## src/rtl/arb4way16_pkg.sv

```systemverilog
// arb4way16_pkg: shared widths, requester indices, FSM states and round-robin pick
package arb4way16_pkg;
    localparam int WIDTH = 16;
    localparam int NREQ = 4;
    localparam int SEL_W = 2;
    localparam logic [SEL_W-1:0] REQ_A = 2'd0;
    localparam logic [SEL_W-1:0] REQ_B = 2'd1;
    localparam logic [SEL_W-1:0] REQ_C = 2'd2;
    localparam logic [SEL_W-1:0] REQ_D = 2'd3;
    typedef enum logic {
        ST_EMPTY = 1'b0,
        ST_FULL  = 1'b1
    } state_t;
    // Scanning from the far end lets the nearest asserted requester (from ptr) overwrite the result last.
    function automatic logic [SEL_W-1:0] rr_pick(input logic [NREQ-1:0] req, input logic [SEL_W-1:0] ptr);
        rr_pick = ptr;
        for (int k = NREQ - 1; k >= 0; k--)
            if (req[ptr + SEL_W'(k)]) rr_pick = ptr + SEL_W'(k);
    endfunction
endpackage

```

## src/rtl/arb4way16_if.sv

```systemverilog
// arb4way16_if: requester-side and consumer-side signals of the arbiter
interface arb4way16_if;
    import arb4way16_pkg::*;
    logic [NREQ-1:0]  req;
    logic [NREQ-1:0]  ack;
    logic [WIDTH-1:0] a;
    logic [WIDTH-1:0] b;
    logic [WIDTH-1:0] c;
    logic [WIDTH-1:0] d;
    logic             out_valid;
    logic             out_ready;
    logic [WIDTH-1:0] out_data;
    logic [SEL_W-1:0] out_sel;
    modport master (input req, a, b, c, d, out_ready, output ack, out_valid, out_data, out_sel);
    modport slave (output req, a, b, c, d, out_ready, input ack, out_valid, out_data, out_sel);
endinterface

```

## src/rtl/mux4way16.sv

```systemverilog
// mux4way16: 4-way 16-bit word selector
module mux4way16 import arb4way16_pkg::*; (
    input  logic [WIDTH-1:0] a,
    input  logic [WIDTH-1:0] b,
    input  logic [WIDTH-1:0] c,
    input  logic [WIDTH-1:0] d,
    input  logic [SEL_W-1:0] sel,
    output logic [WIDTH-1:0] out
);
    // pure select; every sel value is covered
    always_comb begin
        out = a;
        unique case (sel)
            REQ_A: out = a;
            REQ_B: out = b;
            REQ_C: out = c;
            REQ_D: out = d;
        endcase
    end
endmodule

```

## src/rtl/arb4way16.sv

```systemverilog
// arb4way16: round-robin arbiter feeding a single-entry valid/ready output stage
module arb4way16 import arb4way16_pkg::*; (
    input  logic        clk,
    input  logic        rst,
    arb4way16_if.master bus
);
    state_t           state;
    logic [SEL_W-1:0] ptr;
    logic [SEL_W-1:0] gnt;
    logic [SEL_W-1:0] sel_q;
    logic [WIDTH-1:0] data_q;
    logic [WIDTH-1:0] mux_out;
    logic             load;

    mux4way16 u_mux (
        .a   (bus.a),
        .b   (bus.b),
        .c   (bus.c),
        .d   (bus.d),
        .sel (gnt),
        .out (mux_out)
    );

    // grant search and capture decision; data never feeds ack
    always_comb begin
        gnt  = rr_pick(bus.req, ptr);
        load = |bus.req && (state == ST_EMPTY || bus.out_ready);
    end

    assign bus.ack       = (load && !rst) ? NREQ'(1) << gnt : '0;
    assign bus.out_valid = state == ST_FULL;
    assign bus.out_data  = data_q;
    assign bus.out_sel   = sel_q;

    // output stage FSM: a load always (re)fills, an accept without load empties
    always_ff @(posedge clk or posedge rst) begin
        if (rst) begin
            state  <= ST_EMPTY;
            data_q <= '0;
            sel_q  <= '0;
            ptr    <= '0;
        end else if (load) begin
            state  <= ST_FULL;
            data_q <= mux_out;
            sel_q  <= gnt;
            ptr    <= gnt + 1'b1;
        end else if (state == ST_FULL && bus.out_ready) begin
            state  <= ST_EMPTY;
        end
    end
endmodule

```

## src/flat_wrapper.sv

```systemverilog
// flat-port wrapper written by rule: the top's interface ports become plain ports
module arb4way16_flat import arb4way16_pkg::*;
  (clk, rst, bus_req, bus_a, bus_b, bus_c, bus_d, bus_out_ready, bus_ack, bus_out_valid, bus_out_data, bus_out_sel);
  arb4way16_if bus_i ();
  input  logic clk;
  input  logic rst;
  input wire logic [$bits(bus_i.req)-1:0] bus_req;
  input wire logic [$bits(bus_i.a)-1:0] bus_a;
  input wire logic [$bits(bus_i.b)-1:0] bus_b;
  input wire logic [$bits(bus_i.c)-1:0] bus_c;
  input wire logic [$bits(bus_i.d)-1:0] bus_d;
  input wire logic [$bits(bus_i.out_ready)-1:0] bus_out_ready;
  output wire logic [$bits(bus_i.ack)-1:0] bus_ack;
  output wire logic [$bits(bus_i.out_valid)-1:0] bus_out_valid;
  output wire logic [$bits(bus_i.out_data)-1:0] bus_out_data;
  output wire logic [$bits(bus_i.out_sel)-1:0] bus_out_sel;
  assign bus_i.req = bus_req;
  assign bus_i.a = bus_a;
  assign bus_i.b = bus_b;
  assign bus_i.c = bus_c;
  assign bus_i.d = bus_d;
  assign bus_i.out_ready = bus_out_ready;
  assign bus_ack = bus_i.ack;
  assign bus_out_valid = bus_i.out_valid;
  assign bus_out_data = bus_i.out_data;
  assign bus_out_sel = bus_i.out_sel;
  arb4way16 u_core (.clk(clk), .rst(rst), .bus(bus_i));
endmodule
```

## config.mk

```make
export PLATFORM = ihp-sg13g2
export DESIGN_NAME = arb4way16_flat
export DESIGN_NICKNAME = d
export VERILOG_FILES = /design/src/rtl/arb4way16_pkg.sv /design/src/rtl/arb4way16_if.sv /design/src/rtl/mux4way16.sv /design/src/rtl/arb4way16.sv /design/src/flat_wrapper.sv
export SDC_FILE = /design/constraint.sdc
export NUM_CORES = 1
export LEC_CHECK = 0
export BUFFER_PORTS_ARGS = -buffer_cell sg13g2_buf_4
export CAP_MARGIN = 20
export CELL_PAD_IN_SITES_DETAIL_PLACEMENT = 1
export CELL_PAD_IN_SITES_GLOBAL_PLACEMENT = 1
export CORE_ASPECT_RATIO = 2
export CORE_MARGIN = 18
export CORE_UTILIZATION = 30
export CTS_CLUSTER_DIAMETER = 120
export DETAILED_ROUTE_END_ITERATION = 16
export PLACE_DENSITY = 0.87
export SETUP_SLACK_MARGIN = 0.2
export SYNTH_ARGS = -nofsm -noshare
export SYNTH_HDL_FRONTEND = slang
export SYNTH_SLANG_ARGS = --single-unit
```

## constraint.sdc

```tcl
create_clock -name clk -period 1.2 [get_ports clk]
set_input_delay 0.24 -clock clk [delete_from_list [all_inputs] [get_ports clk]]
set_output_delay 0.24 -clock clk [all_outputs]
set_load 0.01 [all_outputs]
```

==> results of run 1 <==
## worst max path at each step
stage	cells after the start	slack, ns	endpoint
CTS	8	-0.11	bus_ack[0]
floorplan	7	0.05	u_core.bus.out_data[8]
detailed placement	9	-0.13	u_core.bus.out_data[10]
finish	9	-0.26	bus_ack[2]
global route	9	-0.32	bus_ack[2]
global placement	10	-0.11	u_core.bus.out_data[10]
## tightest hold or removal path: cells and delay by family
kind                   cells  cell delay (ns)
AO/OA/AOI/OAI              1             0.04
buffers and inverters      1             0.06
AND/OR/NAND/NOR            1             0.03
## per-stage QoR
stage,TNS (ns),instance area [sq um]
2_1_floorplan,0,2647
3_3_place_gp,-1.632,4228
3_5_place_dp,-2.085,4228
4_1_cts,-1.500,4532
5_1_grt,-4.702,4632
6_report,-3.308,4632
## registers in the layout (all words and copies together) (netlist names)
signal and count:
u_core.ptr 2, u_core.bus.out_data 16, u_core.bus.out_sel 2, u_core.bus.out_valid 1
## synthesized netlist by cell type, drive strengths merged
library cell  count  area (sq um)
a221oi           13         188.7
nand3             1         9.072
buf              12         123.4
nor2b             7         63.50
nand2b            2         18.14
nand2            13         94.35
nand3b            1         12.70
mux2             15         272.2
nor2              7         50.80
or2               2         18.14
a21o              5         63.50
a22oi            14         151.9
inv              21         114.3
nor3              7         63.50
mux4              3         114.3
dfrbpq           21          1029
o21ai             7         63.50
a21oi             7         63.50
and2              1         9.072
## where the power goes
part           internal, uW  switching [uW]  total [uW]
clock network           162             182         344
registers              1190            85.3        1270
logic                   866             584        1450
total                  2220             852        3070
## what timing repair did
item,CTS,global route
setup buffers,7,8
setup endpoints to repair,24,24
gates cloned,0,0
hold buffers,0,0
gates resized for setup,26,4
pin swaps,10,12
## area by class of cell
cell class              instances  area, sq um  share of cell area (%)
clock inverters                 3        16.33                  0.3525
repair buffers                146         2029                   43.79
flip-flops and latches         21         1032                   22.29
multi-input cells             105         1352                   29.18
inverters                      21        130.6                   2.820
clock buffers                   5        72.58                   1.567
## cell families after synthesis
family	after synthesis	synth area share, %
simple gates	41	13.45
buf+inv	33	9.420
flops	21	40.77
mux	18	15.32
compound gates	46	21.05
## per-layer routing
metal / vias up / wire [um]
Metal1: 872 / -
Metal2: 856 / 6800
Metal4: 0 / 291
Metal3: 54 / 2869
Metal5: - / 0
==> impl_metrics.tcl, run 1 <==
set metrics [dict create \
    num_rows 34 \
    grt_max_degree 9 \
    viasPerCell 5.920 \
    finClkSkew_ns 0.004874 \
    grtUsagemetal4_pct 0 \
    syn_to_final_growth_pct 83.54 \
    gp_routability_congestion 0.5161 \
    grt_use_metal2_pct 26.00 \
    avgSynthCellArea_sq_um 15.87 \
    crit_chain "buf_1 -> nor3_2 -> a21oi_2 -> a22oi_1 -> buf_2 -> nor2b_2 -> inv_2 -> nor3_2 -> buf_4" \
    crit_path_start_kind "flop" \
    crit_path_max_incr_delay_ns 0.23 \
    drive_gt1_share_pct 48.84 \
    pre_cts_ws_ns -0.1288 \
    ant_nets 0 \
    grt_remaining_overflow 0 \
    final_common_cell "buf_4" \
    via_count 1782 \
    rsz0062_at_grt "true" \
    vdd_drop_max_mv 9.694 \
    synth_fp_nets 230 \
    drc_errors 0 \
    slowest_stage "dfrbpq_2" \
    dp_cells 278 \
    synth_area_sq_mm 0.002524 \
    hold_path_end "u_core.bus.out_data[13]" \
    taps 0 \
    drtIter0Drc 90 \
    setup_ws_ns -0.2628 \
    clkSlewWorstSetupHoldPaths_ns 0.05 \
    drv_fanout 0 \
    final_cell_mix "100 x buf_4, 29 x buf_1, 19 x inv_1, 19 x dfrbpq_1, 15 x mux2_1" \
    use_metal3_pct 7.244 \
    crit_type "flop to output port" \
    cts_tree "built" \
    die_area_sq_mm 0.01671 \
    cp_max_fo 5 \
    fin_crit_sh_pct 121.9 \
    core_area_sq_mm 0.008266 \
    cts_sinks 21 \
    portBuffers 93 \
    timing.hold.ws_ns 0.2054 \
    fmax_ghz 0.6836 \
    cts_root_buffer "buf_4" \
    worstPathRequired_ns 0.96 \
    finalHoldViolations 0 \
    utilization_pct 56.04 \
    setup_viol 22 \
    syn_inst 159 \
    antennaDiodeCount 0 \
    path_common_cell "nor3_2" \
    r2r-end "u_core.bus.out_data[6]" \
    nNetsFinal 371 \
    ios 94 \
    p_per_area_mw_per_mm2 662.4 \
    layout.cells.non_filler 301 \
    reg2reg_depth 9 \
    arrival_ns 1.22 \
    slew_headroom_pct 92.76 \
    hold_path_depth 3 \
    cpLargestDelayFamily "buffers and inverters" \
    ys_ff_latch 21 \
    busiest_layer "Metal2" \
    reg2reg_from "u_core.ptr[1]" \
    power_uw 3068 \
    die_w_um 100.9 \
    crit_buf_inv 4 \
    maxSlewViolCount 0 \
    grt_pass1_wl_um 13380 \
    grtUsageTotal_pct 7.617 \
    initial_core_util_pct 30.53 \
    grt_antenna_before_repair 0 \
    cts-buffers-inserted 5 \
    fillers 583 \
    end_kind "output port" \
    ys_warn_count 1 \
    min_period_ns 1.463 \
    rrSetupSlack_ns -0.20 \
    status "finished, violations left" \
    yosysSeqAreaShare_pct 40.77 \
    dr.pass1.iters 4 \
    die_h_um 165.7 \
    yosysUniqueCellTypes 22 \
    crit_start "u_core.ptr[1]" \
    leakagePower_uw 0.2361 \
    violations "negative setup slack" \
    worstMarginPinSlew_ns 0.1815 \
    wl_per_cell_um 33.09 \
    clk_path_buf_depth 2 \
    max_cap_violations 0 \
    first_global_vias 1668 \
    hp-start "bus_c[13]" \
    h-tree-depth 2 \
    clkLatencyLatePin_ns 0.20 \
    hold_path.class "primary input to flop" \
    dp_hpwl_um 7547 \
    wirelength_um 9961 \
]
Note: power is estimated with default switching activity, not from simulation.
==> run 2: changes to the inputs <==
--- a/config.mk
+++ b/config.mk
@@ -9,12 +9,11 @@
 export CAP_MARGIN = 20
 export CELL_PAD_IN_SITES_DETAIL_PLACEMENT = 1
 export CELL_PAD_IN_SITES_GLOBAL_PLACEMENT = 1
-export CORE_ASPECT_RATIO = 2
 export CORE_MARGIN = 18
-export CORE_UTILIZATION = 30
+export CORE_UTILIZATION = 33
 export CTS_CLUSTER_DIAMETER = 120
 export DETAILED_ROUTE_END_ITERATION = 16
-export PLACE_DENSITY = 0.87
+export PLACE_DENSITY = 0.91
 export SETUP_SLACK_MARGIN = 0.2
 export SYNTH_ARGS = -nofsm -noshare
 export SYNTH_HDL_FRONTEND = slang
==> constraint.sdc (replaced) <==
create_clock -name clk -period 1.5 [get_ports clk]
set_input_delay 0.3 -clock clk [delete_from_list [all_inputs] [get_ports clk]]
set_output_delay 0.3 -clock clk [all_outputs]
set_load 0.01 [all_outputs]
==> run 2 against run 1 <==
The run now ends clean. Clock-buffer cell count unchanged. Clock power down 24%. Core utilization up 2.7 points. Wire length down 9.4%. Final cell count down 5.3%. Register-to-register slack better by 0.32 ns. First-iteration DRC count up 4.4%. Non-clock buffer count down 16. Clock skew about the same. Worst hold slack better by 0.066 ns.
==> impl_metrics.tcl, run 2 (synthesis results as in run 1) <==
set metrics [dict create \
    die_area_sq_mm 0.01524 \
    postCtsHoldBufs 0 \
    status "completed" \
    h-tree-depth 2 \
    clkLatencyLatePin_ns 0.19 \
    clk_path_buf_depth 2 \
    dp_hpwl_um 6802 \
    end_kind "output port" \
    viasPerCell 6.109 \
    maxSlewViolCount 0 \
    max_cap_violations 0 \
    largest_register_ffs 16 \
    setup_viol 0 \
    hold_path_depth 3 \
    layout.cells.non_filler 285 \
    worstPathRequired_ns 1.20 \
    cts_root_buffer "buf_4" \
    dr.pass1.iters 4 \
    cts_sinks 21 \
    final_common_cell "buf_4" \
    rrSetupSlack_ns 0.12 \
    grt_max_degree 9 \
    rsz0062_at_grt "true" \
    first_global_vias 1830 \
    leakagePower_uw 0.1912 \
    r2r-end "u_core.bus.out_data[6]" \
    via_count 1741 \
    drc_errors 0 \
    reg2reg_depth 9 \
    p_sw_uw 599.7 \
    initial_core_util_pct 34.93 \
    combPwrFrac_pct 41.5 \
    crit_type "primary input to output port" \
    drive_gt1_share_pct 43.16 \
    drtIter0Drc 94 \
    ios 94 \
    worstMarginPinSlew_ns 0.2117 \
    dp_cells 264 \
    wirelength_um 9025 \
    reg2reg_from "u_core.ptr[1]" \
    gp_routability_congestion 0.5447 \
    crit_path_start_kind "primary input" \
    fin_crit_sh_pct 98.10 \
    p_per_area_mw_per_mm2 516.4 \
    hold_path.class "primary input to flop" \
    nNetsFinal 355 \
    cts-buffers-inserted 5 \
    syn_to_final_growth_pct 68.01 \
    timing.hold.ws_ns 0.2713 \
    taps 0 \
    drv_fanout 0 \
    min_period_ns 1.472 \
    final_cell_mix "97 x buf_4, 27 x buf_1, 22 x inv_1" \
    ant_nets 0 \
    num_rows 22 \
    grt_pass1_wl_um 13290 \
    placedInstanceArea_sq_mm 0.003964 \
    hold_path_end "u_core.bus.out_data[13]" \
    vdd_drop_max_mv 3.523 \
    die_h_um 123.5 \
    pwr-share-clk_pct 11.9 \
    cts_tree "built" \
    grt_remaining_overflow 0 \
    fmax_ghz 0.6796 \
    core_area_sq_mm 0.007225 \
    arrival_ns 1.17 \
    p_int_uw 1590 \
    wl_per_cell_um 31.67 \
    swShare_pct 27.39 \
    hp-start "bus_c[13]" \
    grt_antenna_before_repair 0 \
    slew_headroom_pct 91.56 \
    power_frac_seq_pct 46.6 \
    cp_max_fo 7 \
    antennaDiodeCount 0 \
    final_area_sq_mm 0.004240 \
    finalHoldViolations 0 \
    portBuffers 93 \
    die_w_um 123.5 \
    grtUsageTotal_pct 7.908 \
    clkSlewWorstSetupHoldPaths_ns 0.04 \
    finClkSkew_ns 0.004824 \
]
-- run 2: changes by cell type in the layout (fill, tap and decap cells not counted), sizes merged --
cell | previous run | this run
buf | 151 | 135
-- run 2: layer usage --
layer | vias up | routed length [um] | global-route usage [%]
Metal1 | 846 | - | -
Metal2 | 833 | 4908 | 21.33
Metal3 | 62 | 3654 | 11.22
Metal4 | 0 | 462 | 0.4584
Metal5 | - | 0 | 0
-- run 2: through the flow --
step | utilization, % | power, uW | setup slack [ns] | setup TNS (ns)
global route | 58.69 | 2312 | -0.04201 | -0.07227
finish | 58.69 | 2190 | 0.02846 | 0
floorplan | - | 1437 | 0.1911 | 0
detailed placement | 54.87 | 1838 | -0.02398 | -0.03271
global placement | 54.87 | 1810 | 0.06621 | 0
CTS | 58.19 | 2153 | 0.1076 | 0
-- run 2: critical path: stages --
cell     delay (ns)
buf_8          0.06
nor2b_2        0.14
o21ai_1        0.10
nand3_1        0.08
buf_1          0.09
nor2b_2        0.13
inv_2          0.04
nor3_2         0.10
buf_4          0.12
-- run 2: worst max path at each step --
| stage | from | endpoint |
|---|---|---|
| 6_report | bus_req[0] | bus_ack[2] |
| 5_1_grt | u_core.ptr[1] | bus_ack[2] |
| 4_1_cts | u_core.ptr[1] | bus_ack[3] |
| 3_5_place_dp | bus_req[0] | u_core.bus.out_data[0] |
| 3_3_place_gp | bus_req[0] | u_core.bus.out_data[0] |
| 2_1_floorplan | bus_req[2] | bus_ack[2] |
-- run 2: power groups by stage --
stage               logic (uW)  registers, uW  clock network [uW]
global placement           795           1020                   0
floorplan                  409           1030                   0
detailed placement         817           1020                   0
global route               989           1030                 288
finish                     909           1020                 260
CTS                        872           1020                 263
-- run 2: timing repair --
action | in CTS | in global routing
pin swaps | 7 | 5
endpoints found under the setup margin | 9 | 21
gates resized for setup | 16 | 5
setup buffers | 10 | 3
-- run 2: area by class of cell --
class	instances	area [sq um]
fill	497	2985
clock buffer	5	72.58
clock inverter	3	16.33
inverter	21	121.6
timing repair buffer	130	1675
sequential	21	1032
multi-input combinational	105	1323
==> run 3: changes to the inputs <==
--- a/config.mk
+++ b/config.mk
@@ -8,12 +8,13 @@
 export BUFFER_PORTS_ARGS = -buffer_cell sg13g2_buf_4
 export CAP_MARGIN = 20
 export CELL_PAD_IN_SITES_DETAIL_PLACEMENT = 1
-export CELL_PAD_IN_SITES_GLOBAL_PLACEMENT = 1
+export CELL_PAD_IN_SITES_GLOBAL_PLACEMENT = 2
+export CORE_ASPECT_RATIO = 2
 export CORE_MARGIN = 18
-export CORE_UTILIZATION = 33
+export CORE_UTILIZATION = 26
 export CTS_CLUSTER_DIAMETER = 120
 export DETAILED_ROUTE_END_ITERATION = 16
-export PLACE_DENSITY = 0.91
+export PLACE_DENSITY = 0.9
 export SETUP_SLACK_MARGIN = 0.2
 export SYNTH_ARGS = -nofsm -noshare
 export SYNTH_HDL_FRONTEND = slang
==> run 3 against run 2 <==
Final cell count grew 5.3%. Die area grew 22%. Critical path depth is 1 lower. Cell area increased by 5.2%. Non-clock buffer count up 15. Critical path type is now flop to output port. Critical endpoint unchanged.
==> impl_metrics.tcl, run 3 (synthesis results as in run 1) <==
set metrics [dict create \
    core_area_sq_mm 0.009406 \
    crit_chain "buf_2 -> o21ai_1 -> nand3_1 -> buf_2 -> nor2b_2 -> inv_2 -> nor3_2 -> buf_4" \
    dr_wl_metal4_um 393 \
    grt_antenna_before_repair 0 \
    num_rows 36 \
    wl_per_cell_um 30.59 \
    cts_root_buffer "buf_4" \
    cp_max_fo 7 \
    rsz0062_at_grt "true" \
    arrival_ns 1.15 \
    end_kind "output port" \
    drive_gt1_share_pct 45.33 \
    worstMarginPinSlew_ns 0.2377 \
    clk_path_buf_depth 2 \
    timing.hold.ws_ns 0.2641 \
    fillers 691 \
    initial_core_util_pct 26.83 \
    hp-start "bus_c[12]" \
    finalHoldViolations 0 \
    fmax_ghz 0.6912 \
    multi_input_area_sq_mm 0.001343 \
    ios 94 \
    postCtsHoldBufs 0 \
    slew_headroom_pct 90.52 \
    cts_sinks 21 \
    via_count 1666 \
    portBuffers 93 \
    nNetsFinal 370 \
    wl_metal2_um 5989 \
    die_w_um 105.7 \
    cts-buffers-inserted 5 \
    wirelength_um 9176 \
    finClkSkew_ns 0.003886 \
    regArea_sq_mm 0.001032 \
    final_cell_mix "98 x buf_4, 35 x buf_1, 21 x inv_1" \
    gp_routability_congestion 0.5076 \
    combPwrFrac_pct 43.8 \
    die_h_um 175.3 \
    p_per_area_mw_per_mm2 515.1 \
    min_period_ns 1.447 \
    leakagePower_uw 0.3116 \
    maxSlewViolCount 0 \
    vdd_drop_max_mv 3.192 \
    drv_fanout 0 \
    utilization_pct 47.43 \
    route.metal3.wl_um 2793 \
    slowest_stage "dfrbpq_2" \
    dp_hpwl_um 7532 \
    clkSlewWorstSetupHoldPaths_ns 0.05 \
    crit_path_max_incr_delay_ns 0.25 \
    p_sw_uw 619.7 \
    clkLatencyLatePin_ns 0.20 \
    fin_crit_sh_pct 96.45 \
    drc_errors 0 \
    viasPerCell 5.553 \
    power_frac_seq_pct 44.4 \
    hold_path.class "primary input to flop" \
    swShare_pct 26.97 \
    h-tree-depth 2 \
    layout.cells.non_filler 300 \
    first_global_vias 1767 \
    syn_to_final_growth_pct 76.78 \
    path_common_cell "buf_2" \
    status "completed" \
    taps 0 \
    largest_register_ffs 16 \
    p_int_uw 1678 \
    pwr-share-clk_pct 11.8 \
    grtUsageTotal_pct 7.055 \
    ant_nets 0 \
    reg2reg_from "u_core.ptr[1]" \
    setup_viol 0 \
    final_common_cell "buf_4" \
    grt_remaining_overflow 0 \
    crit_type "flop to output port" \
    antennaDiodeCount 0 \
    dp_cells 269 \
    grt_max_degree 9 \
    crit_start "u_core.ptr[1]" \
    grt_pass1_wl_um 13350 \
    die_area_sq_mm 0.01853 \
    dr.pass1.iters 4 \
    worstPathRequired_ns 1.20 \
    max_cap_violations 0 \
    cts_tree "built" \
    drtIter0Drc 147 \
    crit_path_start_kind "flop" \
]
run 3: cell types whose count changed in the layout (fill, tap and decap cells not counted), sizes merged:
cell / delta
buf: +15
run 3: path summary, 6_finish.rpt:
kind,to,slack [ns],cells past startpoint
max,bus_ack[2],0.05,8
min,u_core.bus.out_data[12],0.26,3
max reg2reg,u_core.bus.out_data[9],0.07,14
min reg2reg,u_core.bus.out_data[1],0.30,2
max in group asynchronous,u_core.bus.out_data[4],0.78,3
min in group asynchronous,u_core.ptr[1],0.41,2
run 3: worst max-delay path: cells and delay by family, from the launching register on:
family / cells / cell delay [ns]
AO/OA/AOI/OAI: 1 / 0.05
buffers and inverters: 4 / 0.36
flip-flops: 1 / 0.25
AND/OR/NAND/NOR: 3 / 0.28
run 3: routing by layer:
layer   GRT usage [%]  part of all wire (%)  vias up
Metal1              -                     -      872
Metal2          21.98                    65      740
Metal3          7.818                    30       54
Metal4              0                   4.3        0
Metal5              0                     0        -
run 3: layout make-up:
type / instances / share of cell area, %
Clock buffer: 5 / 1.627
Clock inverter: 3 / 0.3660
Inverter: 21 / 2.765
Multi-Input combinational cell: 105 / 30.09
Sequential cell: 21 / 23.14
Timing Repair Buffer: 145 / 42.01
run 3: metrics by stage:
stage / cell area [sq um] / setup WS, ns / total power (uW) / TNS [ns]
5_1_grt: 4462 / -0.04918 / 2423 / -0.1289
4_1_cts: 4365 / 0.1012 / 2257 / 0
3_3_place_gp: 4028 / 0.02285 / 1860 / 0
3_5_place_dp: 4028 / -0.03818 / 1878 / -0.1989
2_1_floorplan: 2544 / 0.1911 / 1437 / 0
6_report: 4462 / 0.05327 / 2298 / 0
run 3: what timing repair did:
item                       in CTS  in global routing
setup buffers                  20                  3
hold endpoints to repair        0                  0
cloned                          0                  0
setup endpoints to repair      18                 24
resized for setup              19                 17
pin swaps                      13                 15
run 3: power groups by stage:
stage                     combinational, uW  sequential [uW]  clock, uW
after floorplan                         409             1030          0
after global placement                  837             1020          0
after detailed placement                855             1020          0
after CTS                               962             1020        274
after global routing                   1090             1030        297
final                                  1010             1020        271
